[src/rtl/mem_port_arbiter.sv]
// Shares one magic_memory port between instruction fetch (I) and data (D) requesters.
// Optional ARB_ROUND_ROBIN_EN: alternate the grant on simultaneous I+D requests (default: D wins).
module mem_port_arbiter #(
  parameter int ADDR_WIDTH = 16,
  parameter int DATA_WIDTH = 16
) (
  input  logic                    clk,
  input  logic                    rst,
  input  logic                    i_read,
  input  logic [ADDR_WIDTH-1:0]   i_address,
  output logic [DATA_WIDTH-1:0]   i_rdata,
  output logic                    i_resp,
  input  logic                    d_read,
  input  logic                    d_write,
  input  logic [DATA_WIDTH/8-1:0] d_wmask,
  input  logic [ADDR_WIDTH-1:0]   d_address,
  input  logic [DATA_WIDTH-1:0]   d_wdata,
  output logic [DATA_WIDTH-1:0]   d_rdata,
  output logic                    d_resp,
  output logic                    mem_read,
  output logic                    mem_write,
  output logic [DATA_WIDTH/8-1:0] mem_wmask,
  output logic [ADDR_WIDTH-1:0]   mem_address,
  output logic [DATA_WIDTH-1:0]   mem_wdata,
  input  logic [DATA_WIDTH-1:0]   mem_rdata,
  input  logic                    mem_resp,
  output logic [1:0]              state_dbg
);

  // Handshake: a requester raises read/write and holds it (with address/data) until its
  // one-cycle x_resp pulse, then drops it in the following cycle. The memory sees a strobe
  // held from the cycle after the grant edge until mem_resp=1; x_rdata is valid with x_resp.

  localparam int MW = DATA_WIDTH / 8;

  typedef enum logic [1:0] {
    IDLE    = 2'd0,
    SERVE_I = 2'd1,
    SERVE_D = 2'd2
  } state_t;

  state_t                state, state_nxt;
  logic                  d_req;
  logic                  grant_d, grant_i;
  logic                  mem_read_q, mem_write_q;
  logic [MW-1:0]         mem_wmask_q;
  logic [ADDR_WIDTH-1:0] mem_address_q;
  logic [DATA_WIDTH-1:0] mem_wdata_q;
  logic [DATA_WIDTH-1:0] i_rdata_q, d_rdata_q;

`ifdef ARB_ROUND_ROBIN_EN
  logic last_grant_d;
`endif

  always_comb begin
    d_req     = d_read | d_write;
    grant_d   = 1'b0;
    grant_i   = 1'b0;
    state_nxt = state;
    case (state)
      IDLE: begin
`ifdef ARB_ROUND_ROBIN_EN
        if (d_req && i_read) begin
          grant_d = !last_grant_d;
          grant_i = last_grant_d;
        end else begin
          grant_d = d_req;
          grant_i = i_read;
        end
`else
        grant_d = d_req;
        grant_i = i_read && !d_req;
`endif
        if (grant_d)      state_nxt = SERVE_D;
        else if (grant_i) state_nxt = SERVE_I;
      end
      SERVE_I, SERVE_D: if (mem_resp) state_nxt = IDLE;
      default: state_nxt = IDLE;
    endcase
  end

  // The memory side is driven only from registers captured at the grant edge.
  always_ff @(posedge clk) begin
    if (rst) begin
      state         <= IDLE;
      mem_read_q    <= 1'b0;
      mem_write_q   <= 1'b0;
      mem_wmask_q   <= '0;
      mem_address_q <= '0;
      mem_wdata_q   <= '0;
      i_rdata_q     <= '0;
      d_rdata_q     <= '0;
    end else begin
      state <= state_nxt;
      if (grant_d) begin
        mem_read_q    <= !d_write;
        mem_write_q   <= d_write;
        mem_wmask_q   <= d_write ? d_wmask : '0;
        mem_address_q <= d_address;
        mem_wdata_q   <= d_write ? d_wdata : '0;
      end else if (grant_i) begin
        mem_read_q    <= 1'b1;
        mem_write_q   <= 1'b0;
        mem_wmask_q   <= '0;
        mem_address_q <= i_address;
        mem_wdata_q   <= '0;
      end else if (state != IDLE && mem_resp) begin
        mem_read_q    <= 1'b0;
        mem_write_q   <= 1'b0;
        mem_wmask_q   <= '0;
        mem_address_q <= '0;
        mem_wdata_q   <= '0;
      end
      if (i_resp) i_rdata_q <= mem_rdata;
      if (d_resp) d_rdata_q <= mem_rdata;
    end
  end

`ifdef ARB_ROUND_ROBIN_EN
  always_ff @(posedge clk) begin
    if (rst)          last_grant_d <= 1'b0;
    else if (grant_d) last_grant_d <= 1'b1;
    else if (grant_i) last_grant_d <= 1'b0;
  end
`endif

  assign i_resp      = (state == SERVE_I) && mem_resp;
  assign d_resp      = (state == SERVE_D) && mem_resp;
  assign i_rdata     = i_resp ? mem_rdata : i_rdata_q;
  assign d_rdata     = d_resp ? mem_rdata : d_rdata_q;
  assign mem_read    = mem_read_q;
  assign mem_write   = mem_write_q;
  assign mem_wmask   = mem_wmask_q;
  assign mem_address = mem_address_q;
  assign mem_wdata   = mem_wdata_q;
  assign state_dbg   = state;

endmodule

[config.mk]
export PLATFORM = asap7
export DESIGN_NAME = mem_port_arbiter
export DESIGN_NICKNAME = d
export VERILOG_FILES = /design/src/rtl/mem_port_arbiter.sv
export SDC_FILE = /design/constraint.sdc
export NUM_CORES = 1
export LEC_CHECK = 0
export BUFFER_PORTS_ARGS = -buffer_cell BUFx2_ASAP7_75t_R
export CORE_MARGIN = 1.2
export CORE_UTILIZATION = 40
export CORNER = BC
export CTS_CLUSTER_DIAMETER = 20
export DETAILED_ROUTE_END_ITERATION = 16
export PLACE_DENSITY = 0.66
export SLEW_MARGIN = 15
export SYNTH_ARGS = -nofsm -noshare
export SYNTH_HDL_FRONTEND = slang
export SYNTH_SLANG_ARGS = --single-unit
[constraint.sdc]
# times in ps, capacitances in fF
create_clock -name clk -period 360 [get_ports clk]
set_input_delay 36 -clock clk [delete_from_list [all_inputs] [get_ports clk]]
set_output_delay 36 -clock clk [all_outputs]
set_load 3 [all_outputs]
==> run metrics, run 1 <==
final core utilization 49.3%; WL M4 166 um; Placer Congestion 0.559; final WL 1370 um; Worst Setup Start Kind flip-flop; Critical Path Fanout Max 23; worst skew pair latency 46 ps; Routed Antenna Nets 0; largest net degree at the start of global routing 55; first-iteration detailed-routing DRC count 161; Critical Path RT 324 ps; register bit count reported by yosys 70; drt pass-1 iters 4; Setup violations, final 0; R2R cell count 4; Slew @ Worst Pin 183 ps; die area 205 sq um; highest-count cells in the layout ignoring fill and taps BUFx2 (148), DFFHQNx1 (70), INVx1 (58); fill count 725; ant diodes 0; commonest non-fill, non-tap cell in the layout BUFx2; worst stage delay on the critical path 96 ps; M2 wire length 544 um; Clock Sinks 70; Clock Tree Buf Depth 2; Clock power frac 27.7%; top cells by area, synth DFFHQNx1 (36%), AOI211x1 (9.9%), AND3x1 (8.3%), AO32x1 (6.8%), AOI21x1 (6.8%); Slew HR 42.9%; CP endpoint kind output pin; IO Pins 144; final hold violations 0; WS Path Type reg2out; crit path cell chain INVx1 -> OR3x1 -> AOI21x1 -> BUFx2; die width 14.3 um; FF-to-FF setup slack 104 ps; hold crit path type in2reg; worst vdd ir 3320 uV; cts repair resizes 0; cell taking the most area after synthesis DFFHQNx1; storage element area 20.4 sq um; internal power 507 uW; nets 613; Post-Syn Nets 504; Mapped Cells 432; sw frac 30.1%; synth warn 1; PwrDens 10,700 nW/um^2; switching pwr 218 uW; multi-input combinational cell area 29.5 sq um; clock transition at the registers of the reported paths 16 ps; status completed; RSZ-0062 raised after global routing no; DRC viols 0; Netlist cell types 25; CP arrival 274 ps; Initial Utilization 41.4%; min cycle time layout 310 ps; Seq/Total Area, Yosys 35.9%; Peak Freq 3220 MHz; share of cells above drive strength 1 38.5%; setup bufs post-CTS 0; vias 4,660; Worst Hold Path Cells 3; M3 WL 600 um; uppermost layer routed M5; Die H 14.3 um; Lkg Pwr 0.0382 uW; global route overflow 0; DP Wirelength 983 um; max-slew violations 0; CTS tree done; vias per cell 7.37; Syn Area/Cell 0.131 sq um; I/O Buffers 143; Global Route Usage Sum 7.97%; WL/cell 2.17 um; MaxCap Viol Count 0; fin crit share 86.2%; Synth top area share 35.9%; Reg power frac 45.8%; # hold bufs at CTS 0; CP max stage cell OR3x1; Netlist Area Pre-Place 56.8 sq um; Row Count 43; setup TNS after final layout 0 ps; first-pass GRT wire length 2150 um; Comb power frac 26.4%; Core Box Area 137 sq um; Area Overhead vs Synth 19.3%; H-tree level count 3; TritonCTS Buffers 9; vias in the first global route 4,283; clk root buf BUFx4; Final Skew 2.00 ps
==> worst paths after layout <==
kind            startpoint               to
max           state_dbg[1]       i_rdata[8]
min          i_address[15]  mem_address[15]
max reg2reg   state_dbg[1]     i_rdata_q[6]
min reg2reg  d_rdata_q[14]    d_rdata_q[14]
==> final cells by class <==
type / count / share of cell area (%)
multi-input combinational: 251 / 43.5
sequential: 70 / 30.1
timing repair buffer: 150 / 16.5
inverter: 59 / 3.83
tap: 86 / 3.70
clock buffer: 16 / 2.41
==> logic make-up (layout without fill, tap and decap cells) <==
| group | Yosys count | after routing | synth area share [%] |
|---|---|---|---|
| and+or+nand+nor | 97 | 97 | 16.2 |
| AOI/OAI and AO/OA | 154 | 154 | 35.7 |
| DFF | 70 | 70 | 35.9 |
| buffers and inverters | 111 | 225 | 12.2 |
==> sequential cells by signal (all words and copies together), names as in the netlist <==
name,flops
mem_read,1
mem_wdata,16
mem_wmask,2
mem_address,16
i_rdata_q,16
d_rdata_q,16
mem_write,1
state_dbg,2
==> cells in the mapped netlist, drive strengths merged <==
cell type	n
NOR2	1
AOI22	15
AND2	3
NOR3	1
AO21	2
OA211	16
AOI211	32
AND3	54
OA21	19
INV	59
OR3	2
AOI21	33
BUF	52
AO32	33
AOI221	1
DFFHQN	70
OA31	2
OA33	1
AND4	34
NAND2	2
==> worst max-delay path, delay by kind of cell, from the launching register on <==
kind                   cells  cell delay [ps]
buffers and inverters      2               63
AND/OR/NAND/NOR            1               96
AO/OA/AOI/OAI              1               25
flip-flops                 1               40
==> metrics by stage <==
step	cell area [sq um]	hold slack (ps)	worst slack (ps)	instances	total power, uW
2_1_floorplan	56.8	40.9	183	432	488
3_3_place_gp	66.1	42.2	99.1	616	533
3_5_place_dp	66.1	42.0	91.3	616	534
4_1_cts	67.8	14.8	48.9	632	730
5_1_grt	67.8	13.8	40.0	632	747
6_report	67.8	16.0	49.7	632	724
==> power groups by stage <==
| stage | sequential (uW) | combinational (uW) | clock, uW |
|---|---|---|---|
| floorplan | 341 | 147 | 0 |
| global placement | 342 | 191 | 0 |
| detailed placement | 342 | 192 | 0 |
| CTS | 332 | 192 | 205 |
| global route | 333 | 200 | 214 |
| finish | 332 | 191 | 201 |
==> layer usage <==
| layer | GRT usage, % | up-vias |
|---|---|---|
| M1 | - | 1820 |
| M2 | 18.6 | 2465 |
| M3 | 13.5 | 311 |
| M4 | 4.04 | 64 |
| M5 | 3.22 | 0 |
| M6 | 0 | 0 |
| M7 | 0 | - |
(Power assumes the default switching activity.)
==> inputs of run 2 (changes only) <==
--- a/config.mk
+++ b/config.mk
@@ -11,7 +11,7 @@
 export CORNER = BC
 export CTS_CLUSTER_DIAMETER = 20
 export DETAILED_ROUTE_END_ITERATION = 16
-export PLACE_DENSITY = 0.66
+export PLACE_DENSITY = 0.7
 export SLEW_MARGIN = 15
 export SYNTH_ARGS = -nofsm -noshare
 export SYNTH_HDL_FRONTEND = slang
==> run metrics, run 2 (same netlist as run 1, synthesis figures left out) <==
status completed; multi-input combinational cell area 29.5 sq um (unchanged); die width 14.3 um (unchanged); Clock Sinks 70 (unchanged); die area 205 sq um (unchanged); drt pass-1 iters 2 (-2); Placer Congestion 0.574 (+2.6%); WS Path Type reg2out; RSZ-0062 raised after global routing no; DRC viols 0 (unchanged); M2 wire length 529 um (-2.8%); Routed Antenna Nets 0 (unchanged); max-slew violations 0 (unchanged); Setup violations, final 0 (unchanged); origin of the worst min-delay path i_address[15]; ant diodes 0 (unchanged); worst r2r src state_dbg[0]; WL/cell 2.19 um (+0.74%); CTS tree done; placed cells 616 (unchanged); Area Overhead vs Synth 19.3% (about the same); post-route cell area 67.7 sq um (about the same); clk root buf BUFx4; Clock Tree Buf Depth 2 (unchanged); MaxCap Viol Count 0 (unchanged); R2R cell count 4 (unchanged); share of cells above drive strength 1 38.5% (+0.071 points); Initial Utilization 41.4% (unchanged); Non-Filler Instances 631 (-0.16%); final WL 1380 um (+0.58%); TritonCTS Buffers 9 (unchanged); IO Pins 144 (unchanged); Peak Freq 3110 MHz (-3.6%); Core Box Area 137 sq um (unchanged); highest-count cells in the layout ignoring fill and taps BUFx2 (146), DFFHQNx1 (70), INVx1 (57); Row Count 43 (unchanged); CP arrival 286 ps (+12 ps); fill count 688 (-5.1%); global route overflow 0 (unchanged); Global Route Usage Sum 8.21% (+0.23 points); Critical Path RT 324 ps (about the same); Worst Setup Start Kind flip-flop; Slew HR 43.7% (+0.73 points); worst skew pair latency 46 ps (about the same); first-iteration detailed-routing DRC count 87 (-46%); vias in the first global route 4,361 (+1.8%); fin crit share 89.4% (+3.2 points); Lkg Pwr 0.0383 uW (+0.12%); vias 4,724 (+1.4%); largest net degree at the start of global routing 55 (unchanged); vias per cell 7.49 (+1.5%); final hold violations 0 (unchanged); CP max stage cell DFFHQNx1; Slew @ Worst Pin 180 ps (-2.34 ps); min cycle time layout 322 ps (+11.5 ps); worst vdd ir 3510 uV (+5.6%); clock transition at the registers of the reported paths 16 ps (about the same); worst stage delay on the critical path 82 ps (-14 ps); storage element area 20.4 sq um (unchanged); Die H 14.3 um (unchanged); FF-to-FF End mem_address[15]; commonest non-fill, non-tap cell in the layout BUFx2; Final Skew 1.91 ps (-0.0979 ps); PwrDens 10,700 nW/um^2 (about the same); FF-to-FF setup slack 98 ps (-7 ps); post-place instance area 66.1 sq um (unchanged); M3 WL 604 um (+0.67%); first-pass GRT wire length 2200 um (+2.3%); Critical Path Fanout Max 33 (+43%); nets 613 (unchanged); Worst Hold Path Cells 3 (unchanged); CP endpoint kind output pin; crit path cell chain INVx2 -> OR3x1 -> BUFx3 -> AOI21x1 -> BUFx2; DP Wirelength 994 um (+1.1%); WL M4 180 um (+8.4%); Worst Hold Endpoint mem_address[15]; H-tree level count 3 (unchanged); setup bufs post-CTS 0 (unchanged); setup TNS after final layout 0 ps (unchanged); I/O Buffers 143 (unchanged); hold crit path type in2reg
## run 2: changes by cell type in the layout (fill, tap and decap cells not counted)
cell	change
BUFx4f	+1
INVx2	+1
INVx1	-1
BUFx2	-2
## run 2: worst max-delay path, delay by kind of cell, from the launching register on
| family | cells | cell delay, ps |
|---|---|---|
| flops | 1 | 82 |
| buf+inv | 3 | 98 |
| simple gates | 1 | 29 |
| compound gates | 1 | 18 |
## run 2: metrics by stage
stage,utilization [%],worst slack (ps),total power (uW),hold slack (ps)
final,49.3,38.2,725,16.1
after floorplan,-,183,488,40.9
after global routing,49.3,24.1,748,13.2
after global placement,48.2,77.5,532,42.1
after CTS,49.3,18.0,729,14.7
after detailed placement,48.2,70.0,534,42.0
## run 2: per-layer routing
| layer | up-vias | GRT usage [%] | share of wire (%) |
|---|---|---|---|
| M7 | - | 0 | 0 |
| M6 | 0 | 0 | 0 |
| M5 | 0 | 3.34 | 4.8 |
| M4 | 70 | 4.23 | 13 |
| M3 | 367 | 14.1 | 44 |
| M2 | 2468 | 18.9 | 38 |
| M1 | 1819 | - | - |
## run 2: worst max-delay path by stage
| stage | from | to | cells after the start | slack, ps |
|---|---|---|---|---|
| global placement | state_dbg[0] | d_rdata[7] | 5 | 78 |
| detailed placement | state_dbg[0] | d_rdata[5] | 5 | 70 |
| finish | state_dbg[0] | d_rdata[13] | 5 | 38 |
| floorplan | state_dbg[0] | i_rdata[10] | 6 | 183 |
| CTS | state_dbg[0] | d_rdata[5] | 5 | 18 |
| global route | state_dbg[0] | d_rdata[4] | 5 | 24 |
## run 2: layout make-up
cell class | count | share of cell area, %
tap | 86 | 3.70
timing repair buffer | 150 | 16.5
clock buffer | 15 | 2.37
sequential | 70 | 30.1
inverter | 59 | 3.85
multi-input combinational | 251 | 43.5
## run 2: timing repair
action / CTS / global route
hold buffers: 0 / 0
setup endpoints to repair: 0 / 1
resized for setup: 0 / 1
## run 2: power breakdown
part	leakage [uW]	switching, uW	internal [uW]
sequential	0.0114	14.7	318
combinational	0.0257	105	85.9
clock	0.00122	99.0	102
total	0.0383	219	506
==> inputs of run 3 (changes only) <==
--- a/config.mk
+++ b/config.mk
@@ -5,13 +5,13 @@
 export SDC_FILE = /design/constraint.sdc
 export NUM_CORES = 1
 export LEC_CHECK = 0
-export BUFFER_PORTS_ARGS = -buffer_cell BUFx2_ASAP7_75t_R
 export CORE_MARGIN = 1.2
 export CORE_UTILIZATION = 40
 export CORNER = BC
 export CTS_CLUSTER_DIAMETER = 20
 export DETAILED_ROUTE_END_ITERATION = 16
-export PLACE_DENSITY = 0.7
+export DONT_BUFFER_PORTS = 1
+export PLACE_DENSITY = 0.61
 export SLEW_MARGIN = 15
 export SYNTH_ARGS = -nofsm -noshare
 export SYNTH_HDL_FRONTEND = slang
==> run metrics, run 3 (same netlist as run 1, synthesis figures left out) <==
Lkg Pwr 0.0314 uW (-18%); worst vdd ir 3300 uV (-6.0%); ant diodes 0 (unchanged); WL/cell 2.73 um (+25%); crit path cell chain INVx2 -> OR3x1 -> BUFx3 -> INVx1 -> BUFx3; Clock Tree Buf Depth 2 (unchanged); vias in the first global route 3,751 (-14%); Routed Antenna Nets 0 (unchanged); DRC viols 0 (unchanged); Slew @ Worst Pin 187 ps (+6.79 ps); die area 205 sq um (unchanged); post-route cell area 57.6 sq um (-15%); Setup violations, final 0 (unchanged); M3 WL 581 um (-3.8%); vias per cell 8.56 (+14%); share of cells above drive strength 1 17.3% (-21 points); fin crit share 92.0% (+2.6 points); Critical Path Fanout Max 33 (unchanged); highest-count cells in the layout ignoring fill and taps DFFHQNx1 (70), INVx1 (57), AND3x1 (54); worst stage delay on the critical path 80 ps (-2 ps); H-tree level count 3 (unchanged); Non-Filler Instances 491 (-22%); Peak Freq 3020 MHz (-2.8%); placed cells 473 (-23%); uppermost layer routed M5; fill count 691 (+0.44%); PwrDens 12,000 nW/um^2 (+12%); WL M4 181 um (+0.56%); CTS tree done; IO Pins 144 (unchanged); CP max stage cell DFFHQNx1; clk root buf BUFx4; global route overflow 0 (unchanged); Critical Path RT 324 ps (about the same); M2 wire length 495 um (-6.4%); Row Count 43 (unchanged); Die H 14.3 um (unchanged); CP arrival 295 ps (+9 ps); min cycle time layout 331 ps (+9.24 ps); Slew HR 41.5% (-2.1 points); TritonCTS Buffers 9 (unchanged); largest net degree at the start of global routing 54 (-1.8%); vias 4,203 (-11%); FF-to-FF setup slack 102 ps (+4 ps); hold_ws 4.48 ps (-11.6 ps); I/O Buffers 0 (-100%); CP endpoint kind output pin; max-slew violations 0 (unchanged); DP Wirelength 921 um (-7.3%); die width 14.3 um (unchanged); Clock Sinks 70 (unchanged); Worst Setup Start Kind flip-flop; Placer Congestion 0.619 (+7.9%); clock transition at the registers of the reported paths 16 ps (about the same); RSZ-0062 raised after global routing no; crit-path most repeated cell BUFx3; worst skew pair latency 46 ps (about the same); status completed; first-pass GRT wire length 2030 um (-7.9%); Global Route Usage Sum 7.69% (-0.52 points); hold crit path type in2reg; nets 474 (-23%); Core Box Area 137 sq um (unchanged); MaxCap Viol Count 0 (unchanged); post-place instance area 55.6 sq um (-16%); Initial Utilization 41.4% (unchanged); Area Overhead vs Synth 1.41%; total power draw 688 uW (-5.0%); drt pass-1 iters 4 (+2); WS Path Type reg2out; final hold violations 0 (unchanged); setup TNS after final layout 0 ps (unchanged); Final Skew 2.28 ps (+0.375 ps); commonest non-fill, non-tap cell in the layout DFFHQNx1; final WL 1340 um (-3.0%); first-iteration detailed-routing DRC count 245 (+180%)
-- run 3: metal layers --
metal / vias up / GRT usage, %
M1: 1540 / -
M2: 2273 / 16.6
M3: 313 / 13.4
M4: 77 / 4.51
M5: 0 / 3.60
M6: 0 / 0
M7: - / 0
-- run 3: worst paths after layout --
kind / to / startpoint / cells past startpoint
worst min register to register: d_rdata_q[7] / d_rdata_q[7] / 1
worst max-delay path: i_resp / state_dbg[1] / 5
worst min-delay path: mem_address[15] / i_read / 2
worst max register to register: mem_address[2] / state_dbg[1] / 4
-- run 3: cell type report --
cell class | count | area, sq um | share of cell area (%)
Multi-Input combinational cell | 251 | 29.5 | 51.1
Sequential cell | 70 | 20.4 | 35.4
Inverter | 59 | 2.61 | 4.53
Tap cell | 86 | 2.51 | 4.35
Clock buffer | 14 | 1.65 | 2.86
Timing Repair Buffer | 11 | 0.962 | 1.67
-- run 3: report_power, final --
group | switching, uW | internal (uW)
logic | 89.2 | 55.3
registers | 15.9 | 318
clock network | 99.2 | 110
-- run 3: critical path: cells and delay by family (launching register included) --
kind / cells / cell delay (ps)
buffers and inverters: 4 / 118
flip-flops: 1 / 80
AND/OR/NAND/NOR: 1 / 32
-- run 3: timing repair --
item | 4_1_cts | 5_1_grt
setup buffers | 0 | 0
setup endpoints to repair | 0 | 17
endpoints found under the hold margin | 33 | 1
gates resized for setup | 0 | 1
hold buffers | 3 | 1
-- run 3: through the flow --
stage	worst slack, ps	utilization (%)
6_report	29.0	41.9
3_3_place_gp	64.5	40.5
2_1_floorplan	183	-
4_1_cts	5.73	41.9
3_5_place_dp	59.0	40.5
5_1_grt	18.9	41.9
